==> src/rtl/localbus_if.sv <==
// Local-bus bundle between the CPU data port, the decoder/access controller and its slave channels.
// The master modport is the environment (CPU plus peripherals); the slave modport is the controller.
interface localbus_if #(
    parameter int unsigned XLEN = 32,
    parameter int unsigned NSLV = 4
);
    logic                   m_req;
    logic [XLEN-1:0]        m_addr;
    logic [XLEN-1:0]        m_wdata;
    logic [3:0]             m_we;
    logic [XLEN-1:0]        m_rdata;
    logic                   m_ready;
    logic                   m_err;
    logic                   m_busy;
    logic [NSLV-1:0]        s_sel;
    logic [XLEN-1:0]        s_addr;
    logic [XLEN-1:0]        s_wdata;
    logic [3:0]             s_we;
    logic [NSLV*XLEN-1:0]   s_rdata;
    logic [NSLV-1:0]        s_ready;
    logic [XLEN-1:0]        err_addr;
    logic [7:0]             err_cnt;

    modport master (
        output m_req, m_addr, m_wdata, m_we, s_rdata, s_ready,
        input  m_rdata, m_ready, m_err, m_busy, s_sel, s_addr, s_wdata, s_we, err_addr, err_cnt
    );

    modport slave (
        input  m_req, m_addr, m_wdata, m_we, s_rdata, s_ready,
        output m_rdata, m_ready, m_err, m_busy, s_sel, s_addr, s_wdata, s_we, err_addr, err_cnt
    );
endinterface

==> src/rtl/localbus_arbdec.sv <==
// Local-bus decoder and access controller: base/mask decode, req/ready handshake, timeout error.
// Optional error capture (first error address, saturating count) under LBUS_ERR_CAPTURE_EN.
module localbus_arbdec #(
    parameter int unsigned          XLEN      = 32,
    parameter int unsigned          NSLV      = 4,
    parameter logic [NSLV*XLEN-1:0] BASE_LIST = '0,
    parameter logic [NSLV*XLEN-1:0] MASK_LIST = '0,
    parameter int unsigned          TIMEOUT   = 15
) (
    input logic       clk,
    input logic       rst,
    localbus_if.slave bus
);
    localparam int unsigned CntW = (TIMEOUT > 0) ? $clog2(TIMEOUT + 1) : 1;
    localparam logic [CntW:0] TimeoutCmp = TIMEOUT[CntW:0];

    typedef enum logic [1:0] {StIdle, StAccess, StResp} state_e;

    state_e          state_q;
    logic [CntW-1:0] cnt_q;
    logic [CntW:0]   cnt_inc;
    logic [NSLV-1:0] sel_dec;
    logic            hit;
    logic            sel_ready;
    logic [XLEN-1:0] rdata_sel;
    logic            timeout_hit;

    // Descending scan so the lowest matching channel overwrites any higher one.
    always_comb begin
        sel_dec = '0;
        hit     = 1'b0;
        for (int i = int'(NSLV) - 1; i >= 0; i--) begin
            if ((bus.m_addr & MASK_LIST[i*XLEN +: XLEN]) ==
                (BASE_LIST[i*XLEN +: XLEN] & MASK_LIST[i*XLEN +: XLEN])) begin
                sel_dec    = '0;
                sel_dec[i] = 1'b1;
                hit        = 1'b1;
            end
        end
    end

    always_comb begin
        rdata_sel = '0;
        for (int i = 0; i < int'(NSLV); i++) begin
            if (bus.s_sel[i]) begin
                rdata_sel = rdata_sel | bus.s_rdata[i*XLEN +: XLEN];
            end
        end
    end

    assign sel_ready   = |(bus.s_sel & bus.s_ready);
    assign cnt_inc     = {1'b0, cnt_q} + 1'b1;
    assign timeout_hit = (TIMEOUT != 0) && (cnt_inc == TimeoutCmp);
    assign bus.m_busy  = (state_q != StIdle);

    always_ff @(posedge clk) begin
        if (rst) begin
            state_q     <= StIdle;
            cnt_q       <= '0;
            bus.m_rdata <= '0;
            bus.m_ready <= 1'b0;
            bus.m_err   <= 1'b0;
            bus.s_sel   <= '0;
            bus.s_addr  <= '0;
            bus.s_wdata <= '0;
            bus.s_we    <= '0;
        end else begin
            unique case (state_q)
                StIdle: begin
                    if (bus.m_req) begin
                        bus.s_addr  <= bus.m_addr;
                        bus.s_wdata <= bus.m_wdata;
                        if (hit) begin
                            bus.s_sel <= sel_dec;
                            bus.s_we  <= bus.m_we;
                            cnt_q     <= '0;
                            state_q   <= StAccess;
                        end else begin
                            // Unmapped: no slave is selected, so no byte enables go out.
                            bus.s_we    <= '0;
                            bus.m_rdata <= '0;
                            bus.m_err   <= 1'b1;
                            bus.m_ready <= 1'b1;
                            state_q     <= StResp;
                        end
                    end
                end
                StAccess: begin
                    if (sel_ready) begin
                        bus.m_rdata <= rdata_sel;
                        bus.m_err   <= 1'b0;
                        bus.m_ready <= 1'b1;
                        bus.s_sel   <= '0;
                        bus.s_we    <= '0;
                        state_q     <= StResp;
                    end else if (timeout_hit) begin
                        bus.m_rdata <= '0;
                        bus.m_err   <= 1'b1;
                        bus.m_ready <= 1'b1;
                        bus.s_sel   <= '0;
                        bus.s_we    <= '0;
                        state_q     <= StResp;
                    end else begin
                        cnt_q <= cnt_inc[CntW-1:0];
                    end
                end
                StResp: begin
                    bus.m_ready <= 1'b0;
                    state_q     <= StIdle;
                end
                default: state_q <= StIdle;
            endcase
        end
    end

`ifdef LBUS_ERR_CAPTURE_EN
    logic            err_event;
    logic [XLEN-1:0] err_src;

    // An unmapped request has not reached s_addr yet, so take its address straight from the master.
    always_comb begin
        err_event = 1'b0;
        err_src   = bus.s_addr;
        if (state_q == StIdle && bus.m_req && !hit) begin
            err_event = 1'b1;
            err_src   = bus.m_addr;
        end else if (state_q == StAccess && !sel_ready && timeout_hit) begin
            err_event = 1'b1;
        end
    end

    always_ff @(posedge clk) begin
        if (rst) begin
            bus.err_addr <= '0;
            bus.err_cnt  <= '0;
        end else if (err_event) begin
            if (bus.err_cnt == 8'd0) begin
                bus.err_addr <= err_src;
            end
            if (bus.err_cnt != 8'hFF) begin
                bus.err_cnt <= bus.err_cnt + 8'd1;
            end
        end
    end
`else
    assign bus.err_addr = '0;
    assign bus.err_cnt  = '0;
`endif
endmodule

==> src/flat_wrapper.sv <==
// flat-port wrapper written by rule: the top's interface ports become plain ports
module localbus_arbdec_flat 
#(
    parameter int unsigned          XLEN      = 32,
    parameter int unsigned          NSLV      = 4,
    parameter logic [NSLV*XLEN-1:0] BASE_LIST = '0,
    parameter logic [NSLV*XLEN-1:0] MASK_LIST = '0,
    parameter int unsigned          TIMEOUT   = 15
)
  (clk, rst, bus_m_req, bus_m_addr, bus_m_wdata, bus_m_we, bus_s_rdata, bus_s_ready, bus_m_rdata, bus_m_ready, bus_m_err, bus_m_busy, bus_s_sel, bus_s_addr, bus_s_wdata, bus_s_we, bus_err_addr, bus_err_cnt);
  localbus_if #(.XLEN(XLEN), .NSLV(NSLV)) bus_i ();
  input logic clk;
  input logic rst;
  input wire logic [$bits(bus_i.m_req)-1:0] bus_m_req;
  input wire logic [$bits(bus_i.m_addr)-1:0] bus_m_addr;
  input wire logic [$bits(bus_i.m_wdata)-1:0] bus_m_wdata;
  input wire logic [$bits(bus_i.m_we)-1:0] bus_m_we;
  input wire logic [$bits(bus_i.s_rdata)-1:0] bus_s_rdata;
  input wire logic [$bits(bus_i.s_ready)-1:0] bus_s_ready;
  output wire logic [$bits(bus_i.m_rdata)-1:0] bus_m_rdata;
  output wire logic [$bits(bus_i.m_ready)-1:0] bus_m_ready;
  output wire logic [$bits(bus_i.m_err)-1:0] bus_m_err;
  output wire logic [$bits(bus_i.m_busy)-1:0] bus_m_busy;
  output wire logic [$bits(bus_i.s_sel)-1:0] bus_s_sel;
  output wire logic [$bits(bus_i.s_addr)-1:0] bus_s_addr;
  output wire logic [$bits(bus_i.s_wdata)-1:0] bus_s_wdata;
  output wire logic [$bits(bus_i.s_we)-1:0] bus_s_we;
  output wire logic [$bits(bus_i.err_addr)-1:0] bus_err_addr;
  output wire logic [$bits(bus_i.err_cnt)-1:0] bus_err_cnt;
  assign bus_i.m_req = bus_m_req;
  assign bus_i.m_addr = bus_m_addr;
  assign bus_i.m_wdata = bus_m_wdata;
  assign bus_i.m_we = bus_m_we;
  assign bus_i.s_rdata = bus_s_rdata;
  assign bus_i.s_ready = bus_s_ready;
  assign bus_m_rdata = bus_i.m_rdata;
  assign bus_m_ready = bus_i.m_ready;
  assign bus_m_err = bus_i.m_err;
  assign bus_m_busy = bus_i.m_busy;
  assign bus_s_sel = bus_i.s_sel;
  assign bus_s_addr = bus_i.s_addr;
  assign bus_s_wdata = bus_i.s_wdata;
  assign bus_s_we = bus_i.s_we;
  assign bus_err_addr = bus_i.err_addr;
  assign bus_err_cnt = bus_i.err_cnt;
  localbus_arbdec #(.XLEN(XLEN), .NSLV(NSLV), .BASE_LIST(BASE_LIST), .MASK_LIST(MASK_LIST), .TIMEOUT(TIMEOUT)) u_core (.clk(clk), .rst(rst), .bus(bus_i));
endmodule
==> config.mk <==
export PLATFORM = asap7
export DESIGN_NAME = localbus_arbdec_flat
export DESIGN_NICKNAME = d
export VERILOG_FILES = /design/src/rtl/localbus_if.sv /design/src/rtl/localbus_arbdec.sv /design/src/flat_wrapper.sv
export SDC_FILE = /design/constraint.sdc
export NUM_CORES = 1
export LEC_CHECK = 0
export ABC_AREA = 1
export BUFFER_PORTS_ARGS = -buffer_cell BUFx4_ASAP7_75t_R
export CORE_UTILIZATION = 45
export CORNER = WC
export DETAILED_ROUTE_END_ITERATION = 16
export GPL_ROUTABILITY_DRIVEN = 0
export PLACE_DENSITY = 0.94
export SYNTH_ARGS = -nofsm -noshare
export SYNTH_HDL_FRONTEND = slang
export SYNTH_SLANG_ARGS = --single-unit
==> constraint.sdc <==
# times in ps, capacitances in fF
create_clock -name clk -period 420 [get_ports clk]
set_input_delay 63 -clock clk [delete_from_list [all_inputs] [get_ports clk]]
set_output_delay 63 -clock clk [all_outputs]
set_load 2 [all_outputs]
## Yosys cells after proc, flatten, opt, wreduce, memory -nomap -nowiden

Cells that the tools add are included.

- Register bits: 112
- Input port bits: 203
- Output and inout port bits: 147
- Logic and storage cells: 57

- Add/sub/neg operators: 1
- Equality and inequality tests: 7
- Mux-type cells: 24
- Bitwise operators: 4
- Reductions and logical operators: 12

Operators with widths:

| operator | number |
|---|---|
| $mux 32 | 6 |
| $or 32x32->32 | 3 |
| $mux 4 | 7 |
| $pmux 4 s2 | 3 |
| $reduce_and 2->1 | 4 |
| $reduce_bool 2->1 | 4 |
| $mux 2 | 3 |
| $ne 2x2->1 const B | 3 |
| $add 4x1->5 const B | 1 |
| $eq 5x4->1 const B | 1 |
| $and 4x4->4 | 1 |
| $pmux 2 s2 | 1 |
| $reduce_and 4->1 | 1 |
| $reduce_or 4->1 | 1 |
| $mux 1 | 3 |
| $ne 3x1->1 const B | 1 |
| $reduce_and 3->1 | 1 |
| $eq 2x1->1 const B | 1 |
| $eq 2x2->1 const B | 1 |
| $logic_not 2->1 | 1 |
| $pmux 1 s2 | 1 |

## Logic depth before layout (Yosys ltp)

Gate-level depths: netlist (run 1).

- Depth after elaboration: 8
- Gate-level depth with buffers: 7

## Worst setup path after synthesis (run 1)

Ideal clock, no wire load.

- Path kind: register -> register
- Start: register u_core.cnt_q[1]
- End: register u_core.bus.m_rdata[24] (netlist name)
- Data arrival time: 317.5 ps
- Required time: 390.1 ps
- Path slack: 72.6 ps
- Stages on the path, launching flop included: 8
- Buffers on the path: 1
- Cells stage by stage: DFFHQNx1 > INVx1 > NAND2x1 > OAI21x1 > NAND2x2 > BUFx6f > NAND2x1 > AOI21x1

- Word-level cells in the longest chain between the ends: 4

Ends and longest elaborated chain:

| item | line | RTL |
|---|---|---|
| from (decl) | localbus_arbdec.sv:20 | `logic [CntW-1:0] cnt_q;` |
| from (signal assigned) | localbus_arbdec.sv:104 | `cnt_q <= cnt_inc[CntW-1:0];` |
| $add 4x1->5 | localbus_arbdec.sv:52 | `assign cnt_inc = {1'b0, cnt_q} + 1'b1;` |
| $eq 5x4->1 | localbus_arbdec.sv:53 | `assign timeout_hit = (TIMEOUT != 0) && (cnt_inc == TimeoutCmp);` |
| $reduce_bool 2->1 (no source line) | -- |  |
| $reduce_and 2->1 (no source line) | -- |  |

No other way between the ends.
A chain may end at the register's enable or synchronous reset.

## Worst setup path after layout (run 1)

- Start: register u_core.state_q[1]
- End: register u_core.bus.m_rdata[12] (netlist name)

- Word-level cells in the longest chain between the ends: 2

Ends and longest elaborated chain:

| item | line | RTL |
|---|---|---|
| from (decl) | localbus_arbdec.sv:19 | `state_e state_q;` |
| from (signal assigned) | localbus_arbdec.sv:58 | `state_q <= StIdle;` |
| from (signal assigned) | localbus_arbdec.sv:77 | `state_q <= StAccess;` |
| from (signal assigned) | localbus_arbdec.sv:84 | `state_q <= StResp;` |
| $eq 2x1->1 | localbus_arbdec.sv:68 | `unique case (state_q)` |
| $reduce_and 2->1 (no source line) | -- |  |

No other way between the ends.

==> out/metrics.csv, run 1 <==
metric,value,unit
status,finished clean,
syn2layout_area_growth,40.9,%
vias,5563,
tightest_slew,160,ps
wl_per_cell,1.80,um
ant_nets,0,
vias_per_cell,5.90,
fin_nets,1049,
cp.required,493,ps
grt_pass1_vias,4943,
finalSetupTns,0,ps
cp.arrival,456,ps
io_buffers,207,
m2Wirelength,594,um
grt_overflow,0,
dr_wl_m3,727,um
cts_buffers,9,
synth.distinct_cells,19,
path_max_fanout,33,
clock_latency,99,ps
cts_tree,built,
total_power,0.000568,W
yosysSeqAreaShare,45.0,%
rows,46,
grt_use_total,9.07,%
yosysTopAreaCell,DFFHQNx1,
powerDensity,5710,nW/um2
dpl.hpwl,1240,um
grt_max_degree,42,
drt_iter0_drc,148,
finalCriticalPeriod,383,ps
n_antenna_cell,0,
rsz0062_at_grt,false,
cts_max_level,3,
cts.root.buffer_cell,BUFx4,
grt_pass1_wl,2440,um
syn_avg_cell_area,0.122,um2
die_x,14.5,um
worst_hold_path_type,in -> reg,
dieArea,211,um2
vdd_drop_max,1960,uV
crit_type,reg -> reg,
ys_ff_latch,109,
finalSetupViolCount,0,
p_leak,1400,nW
syn_area,70.7,um2
cts_sinks,109,
synthesis.instances,577,
drc_errors,0,
wl_m4,283,um
startpoint_type,flop,
final-hold-violation-count,0,
cap_viol_max_count,0,
core,155,um2
path_clk_slew,49,ps
maxSlewViolCount,0,
num-fill-cells,733,
clock_skew,7.67,ps
clockBufferDepth,2,
fin_crit_sh,91.1,%
io_pins,350,
fin_area,99.5,um2
synth_top_area_share,45.0,%
critPathCaptureType,flop,
fp.dieH,14.5,um
routed_wl,1700,um
max_slew_margin,49.9,%
drive_above_1_share,51.9,%
max_freq,2610,MHz
initial_core_util,45.6,%
post_dp_cell_area,91.8,um2
synth-warning-count,1,
synth_area_leaders,"DFFHQNx1 45%, OA21x2 18%, NAND2x1 9.7%, AOI21x1 7.3%, INVx1 7.0%",
postCtsSetupRepairBufs,0,
drt_pass1_iterations,2,
cells in the mapped netlist:
master and instances:
BUFx6f 4, NAND2x1 78, NOR2x1 14, BUFx3 3, DFFHQNx1 109, INVx1 113
AOI21x1 44, BUFx4f 2, TIELOx1 1, NOR2x2 1, BUFx2 66, INVx2 2
OA21x2 128, OAI21x1 6, NAND2x2 2, AND2x4 1, AND3x1 1, AO21x1 1
AOI211x1 1
layer usage:
| layer | global-route usage [%] | part of all wire, % |
|---|---|---|
| M2 | 19.1 | 35 |
| M3 | 14.7 | 43 |
| M4 | 7.21 | 17 |
| M5 | 4.31 | 5.3 |
| M6 | 0 | 0 |
| M7 | 0 | 0 |
sequential cells by signal (all words and copies together), names as in the netlist:
signal              flops
u_core.bus.m_ready      1
u_core.bus.s_addr      32
u_core.bus.s_wdata     32
u_core.cnt_q            4
u_core.bus.m_rdata     32
u_core.bus.s_sel        1
u_core.bus.m_err        1
u_core.state_q          2
u_core.bus.s_we         4
cells in the final DEF (no fill, tap or decap), drive strengths merged:
cell type	count
BUF	305
OA21	128
INV	116
DFFHQN	109
NAND2	80
AOI21	44
TIELO	43
NOR2	15
OAI21	6
AND2	1
AOI211	1
AO21	1
AND3	1
CKINVDC	1
worst max-delay path: stages, from the launching register on:
cell	delay, ps
DFFHQNx1	101
INVx1	28
NOR2x1	56
AND2x4	95
NAND2x1	37
AOI21x1	24
cell families after synthesis:
logic type             Yosys count  synth area share (%)
AO/OA/AOI/OAI                  180                  27.1
buffers and inverters          190                  15.5
flip-flops                     109                  45.0
other                            1                0.0619
AND/OR/NAND/NOR                 97                  12.3
stage by stage:
step / worst slack, ps / hold slack [ps] / util, % / cells
after floorplan: 72.6 / 77.3 / - / 619
after global placement: 54.6 / 89.8 / 59.2 / 855
after detailed placement: 52.9 / 91.2 / 59.2 / 855
after CTS: 43.1 / 0.509 / 60.9 / 871
after global routing: 25.1 / -0.524 / 64.2 / 943
final: 37.4 / 5.56 / 64.2 / 943
power breakdown:
part	internal [W]	switching (W)
registers	0.000261	0.00000491
clock network	0.0000785	0.0000814
logic	0.0000781	0.0000631
layout make-up:
cell class	count	area (um2)	area share [%]
clock buffers	14	2.10	2.11
clock inverters	2	0.394	0.396
inverters	115	5.10	5.13
multi-input cells	277	27.9	28.0
flip-flops and latches	109	31.8	31.9
well taps	92	2.68	2.70
tie cells	43	1.88	1.89
repair buffers	291	27.7	27.8
timing repair:
item	4_1_cts	5_1_grt
hold endpoints to repair	0	72
hold buffers	0	72
resized for setup	0	0
final timing paths:
check | slack (ps) | start | endpoint | cells after the start
worst max register to register | 37 | u_core.state_q[1]$_SDFFE_PP0P_ | u_core.bus.m_rdata[12]$_SDFFE_PP0P_ | 5
worst min-delay path | 6 | bus_m_we[3] | u_core.bus.s_we[3]$_SDFFE_PP0P_ | 3
worst max-delay path | 37 | u_core.state_q[1]$_SDFFE_PP0P_ | u_core.bus.m_rdata[12]$_SDFFE_PP0P_ | 5
worst min register to register | 93 | u_core.bus.m_err$_SDFFE_PP0P_ | u_core.bus.m_err$_SDFFE_PP0P_ | 1
Power figures use the tool's default switching activity.
==> run 2: changes to the inputs <==
BUFFER_PORTS_ARGS = default   (was -buffer_cell BUFx4_ASAP7_75t_R)
CORE_UTILIZATION = 60   (was 45)
DONT_BUFFER_PORTS = 1   (was default)
PLACE_DENSITY = 0.9   (was 0.94)
==> run 2 against run 1 <==
- final cell count shrank 9.9%
- power down 6.9%
- clock skew down 0.30 ps
- setup slack worse by 31 ps
- first-iteration DRC count shrank 44%
- largest cell class unchanged
==> out/metrics.csv, run 2 (same netlist as run 1, synthesis figures left out) <==
metric,value,unit,change
cp.arrival,493,ps,+37 ps
r2r_end,u_core.bus.s_wdata[5]$_SDFFE_PP0P_,,
grt_pass1_wl,2430,um,-0.33%
die_x,12.9,um,-12%
vias,5551,,-0.22%
pre_cts_slack,45.6,ps,-7.28 ps
vias_per_cell,6.53,,+11%
dr_wl_m3,815,um,+12%
p_leak,1060,nW,-24%
cts_tree,built,,
clock_latency,98,ps,about the same
initial_core_util,62.1,%,+17 points
powerDensity,6060,nW/um2,+6.1%
path_cells,NAND2x2 > NOR2x2 > BUFx3 > OA21x2 > OA21x2 > BUFx2,,
crit_type,reg -> reg,,
crit_path_start,u_core.state_q[0]$_SDFFE_PP0P_,,
fp.dieH,12.9,um,-12%
final_common_cell,BUFx2,,
fin_ws,6.27,ps,-31.2 ps
drc_errors,0,,unchanged
regToRegSetupSlack,6,ps,-31 ps
final_cells,850,,-9.9%
cts_max_level,3,,unchanged
post_dp_cell_area,70.0,um2,-24%
final-hold-violation-count,0,,unchanged
largestRegisters,"u_core.bus.m_rdata (32), u_core.bus.s_addr (32), u_core.bus.s_wdata (32)",,
num-fill-cells,398,,-46%
maxSlewViolCount,0,,unchanged
critPathCaptureType,flop,,
startpoint_type,flop,,
ant_nets,0,,unchanged
cts_buffers,9,,unchanged
cp-endpoint,u_core.bus.s_wdata[5]$_SDFFE_PP0P_,,
cap_viol_max_count,0,,unchanged
dp.cells,631,,-26%
syn2layout_area_growth,23.6,%,
routed_wl,1810,um,+6.7%
max_freq,2420,MHz,-7.5%
dpl.hpwl,1090,um,-12%
tightest_slew,151,ps,-9.57 ps
drt_pass1_iterations,4,,+2
finalSetupTns,0,ps,unchanged
grt_pass1_vias,4941,,-0.040%
worst_hold_path_type,in -> reg,,
fin_crit_sh,98.5,%,+7.4 points
layout_common_cells,"204 x BUFx2, 128 x OA21x2, 112 x INVx1",,
io_buffers,0,,-100%
io_pins,350,,unchanged
grt_max_degree,42,,unchanged
max_slew_margin,52.9,%,+3.0 points
fin_util,76.8,%,+13 points
cts.root.buffer_cell,BUFx4,,
path_buf_inv,2,,+1
seqCellArea,31.8,um2,unchanged
wl_per_cell,2.13,um,+18%
fin_area,87.3,um2,-12%
vdd_drop_max,5510,uV,+180%
path_clk_slew,51,ps,+2 ps
n_antenna_cell,0,,unchanged
rows,39,,-15%
clock_skew,7.37,ps,-0.300 ps
drive_above_1_share,47.0,%,-4.9 points
status,finished clean,,
drt_iter0_drc,83,,-44%
multi_input_area,27.9,um2,unchanged
wl_m4,379,um,+34%
r2r_start,u_core.state_q[0]$_SDFFE_PP0P_,,
finalSetupViolCount,0,,unchanged
core,114,um2,-27%
cpPeakStageDelay,108,ps,+8 ps
grt_use_total,11.5,%,+2.5 points
dieArea,165,um2,-22%
cpLargestDelayFamily,buffers and inverters,,
slowest_stage,DFFHQNx1,,
grt_overflow,0,,unchanged
m2Wirelength,502,um,-15%
clockBufferDepth,2,,unchanged
rr_worst_depth,6,,+1
cts_sinks,109,,unchanged
fin_nets,970,,-7.5%
cp_num_cells,6,,+1
finalCriticalPeriod,414,ps,+31.2 ps
cp.required,499,ps,+6 ps
path_max_fanout,33,,unchanged
crit_top_cell,OA21x2,,
## run 2: layer usage
metal  global-route usage (%)  vias to the layer above  part of all wire, %
M1                          -                     2062                    -
M2                       22.3                     2754                   28
M3                       20.7                      617                   45
M4                       9.04                      116                   21
M5                       5.41                        2                  6.1
M6                          0                        0                    0
M7                          0                        -                    0
## run 2: area by class of cell
| class | count | share of cell area [%] |
|---|---|---|
| multi-input cells | 277 | 31.9 |
| well taps | 78 | 2.60 |
| clock buffers | 11 | 1.64 |
| tie cells | 43 | 2.15 |
| flip-flops and latches | 109 | 36.4 |
| repair buffers | 212 | 18.3 |
| inverters | 115 | 5.84 |
| clock inverters | 5 | 1.15 |
## run 2: timing repair
action | 4_1_cts | 5_1_grt
setup endpoints to repair | 0 | 1
hold endpoints to repair | 105 | 38
setup buffers | 0 | 1
hold buffers | 130 | 72
## run 2: through the flow
step / hold WS [ps] / power [W]
after floorplan: 77.3 / 0.000360
after global placement: 57.9 / 0.000358
after detailed placement: 58.4 / 0.000360
after CTS: -33.4 / 0.000514
after global routing: 7.01 / 0.000541
final: 8.84 / 0.000529
## run 2: worst register-to-register path, stage by stage, from the launching register on
cell and delay [ps]:
DFFHQNx1 108, NAND2x2 31, NOR2x2 47, BUFx3 86
OA21x2 64, OA21x2 33, BUFx2 26
## run 2: worst min path at each step
stage | start | to | slack, ps | cells after the start
6_report | rst | u_core.bus.m_rdata[7]$_SDFFE_PP0P_ | 9 | 2
5_1_grt | rst | u_core.bus.m_rdata[5]$_SDFFE_PP0P_ | 7 | 2
4_1_cts | bus_m_wdata[26] | u_core.bus.s_wdata[26]$_SDFFE_PP0P_ | -33 | 1
3_5_place_dp | rst | u_core.bus.m_rdata[2]$_SDFFE_PP0P_ | 58 | 1
3_3_place_gp | rst | u_core.bus.m_rdata[3]$_SDFFE_PP0P_ | 58 | 1
2_1_floorplan | bus_s_rdata[20] | u_core.bus.m_rdata[20]$_SDFFE_PP0P_ | 77 | 2
## run 2: report_power, final
group          internal [W]  switching (W)
Clock             0.0000588      0.0000868
Sequential         0.000261     0.00000572
Combinational     0.0000532      0.0000626
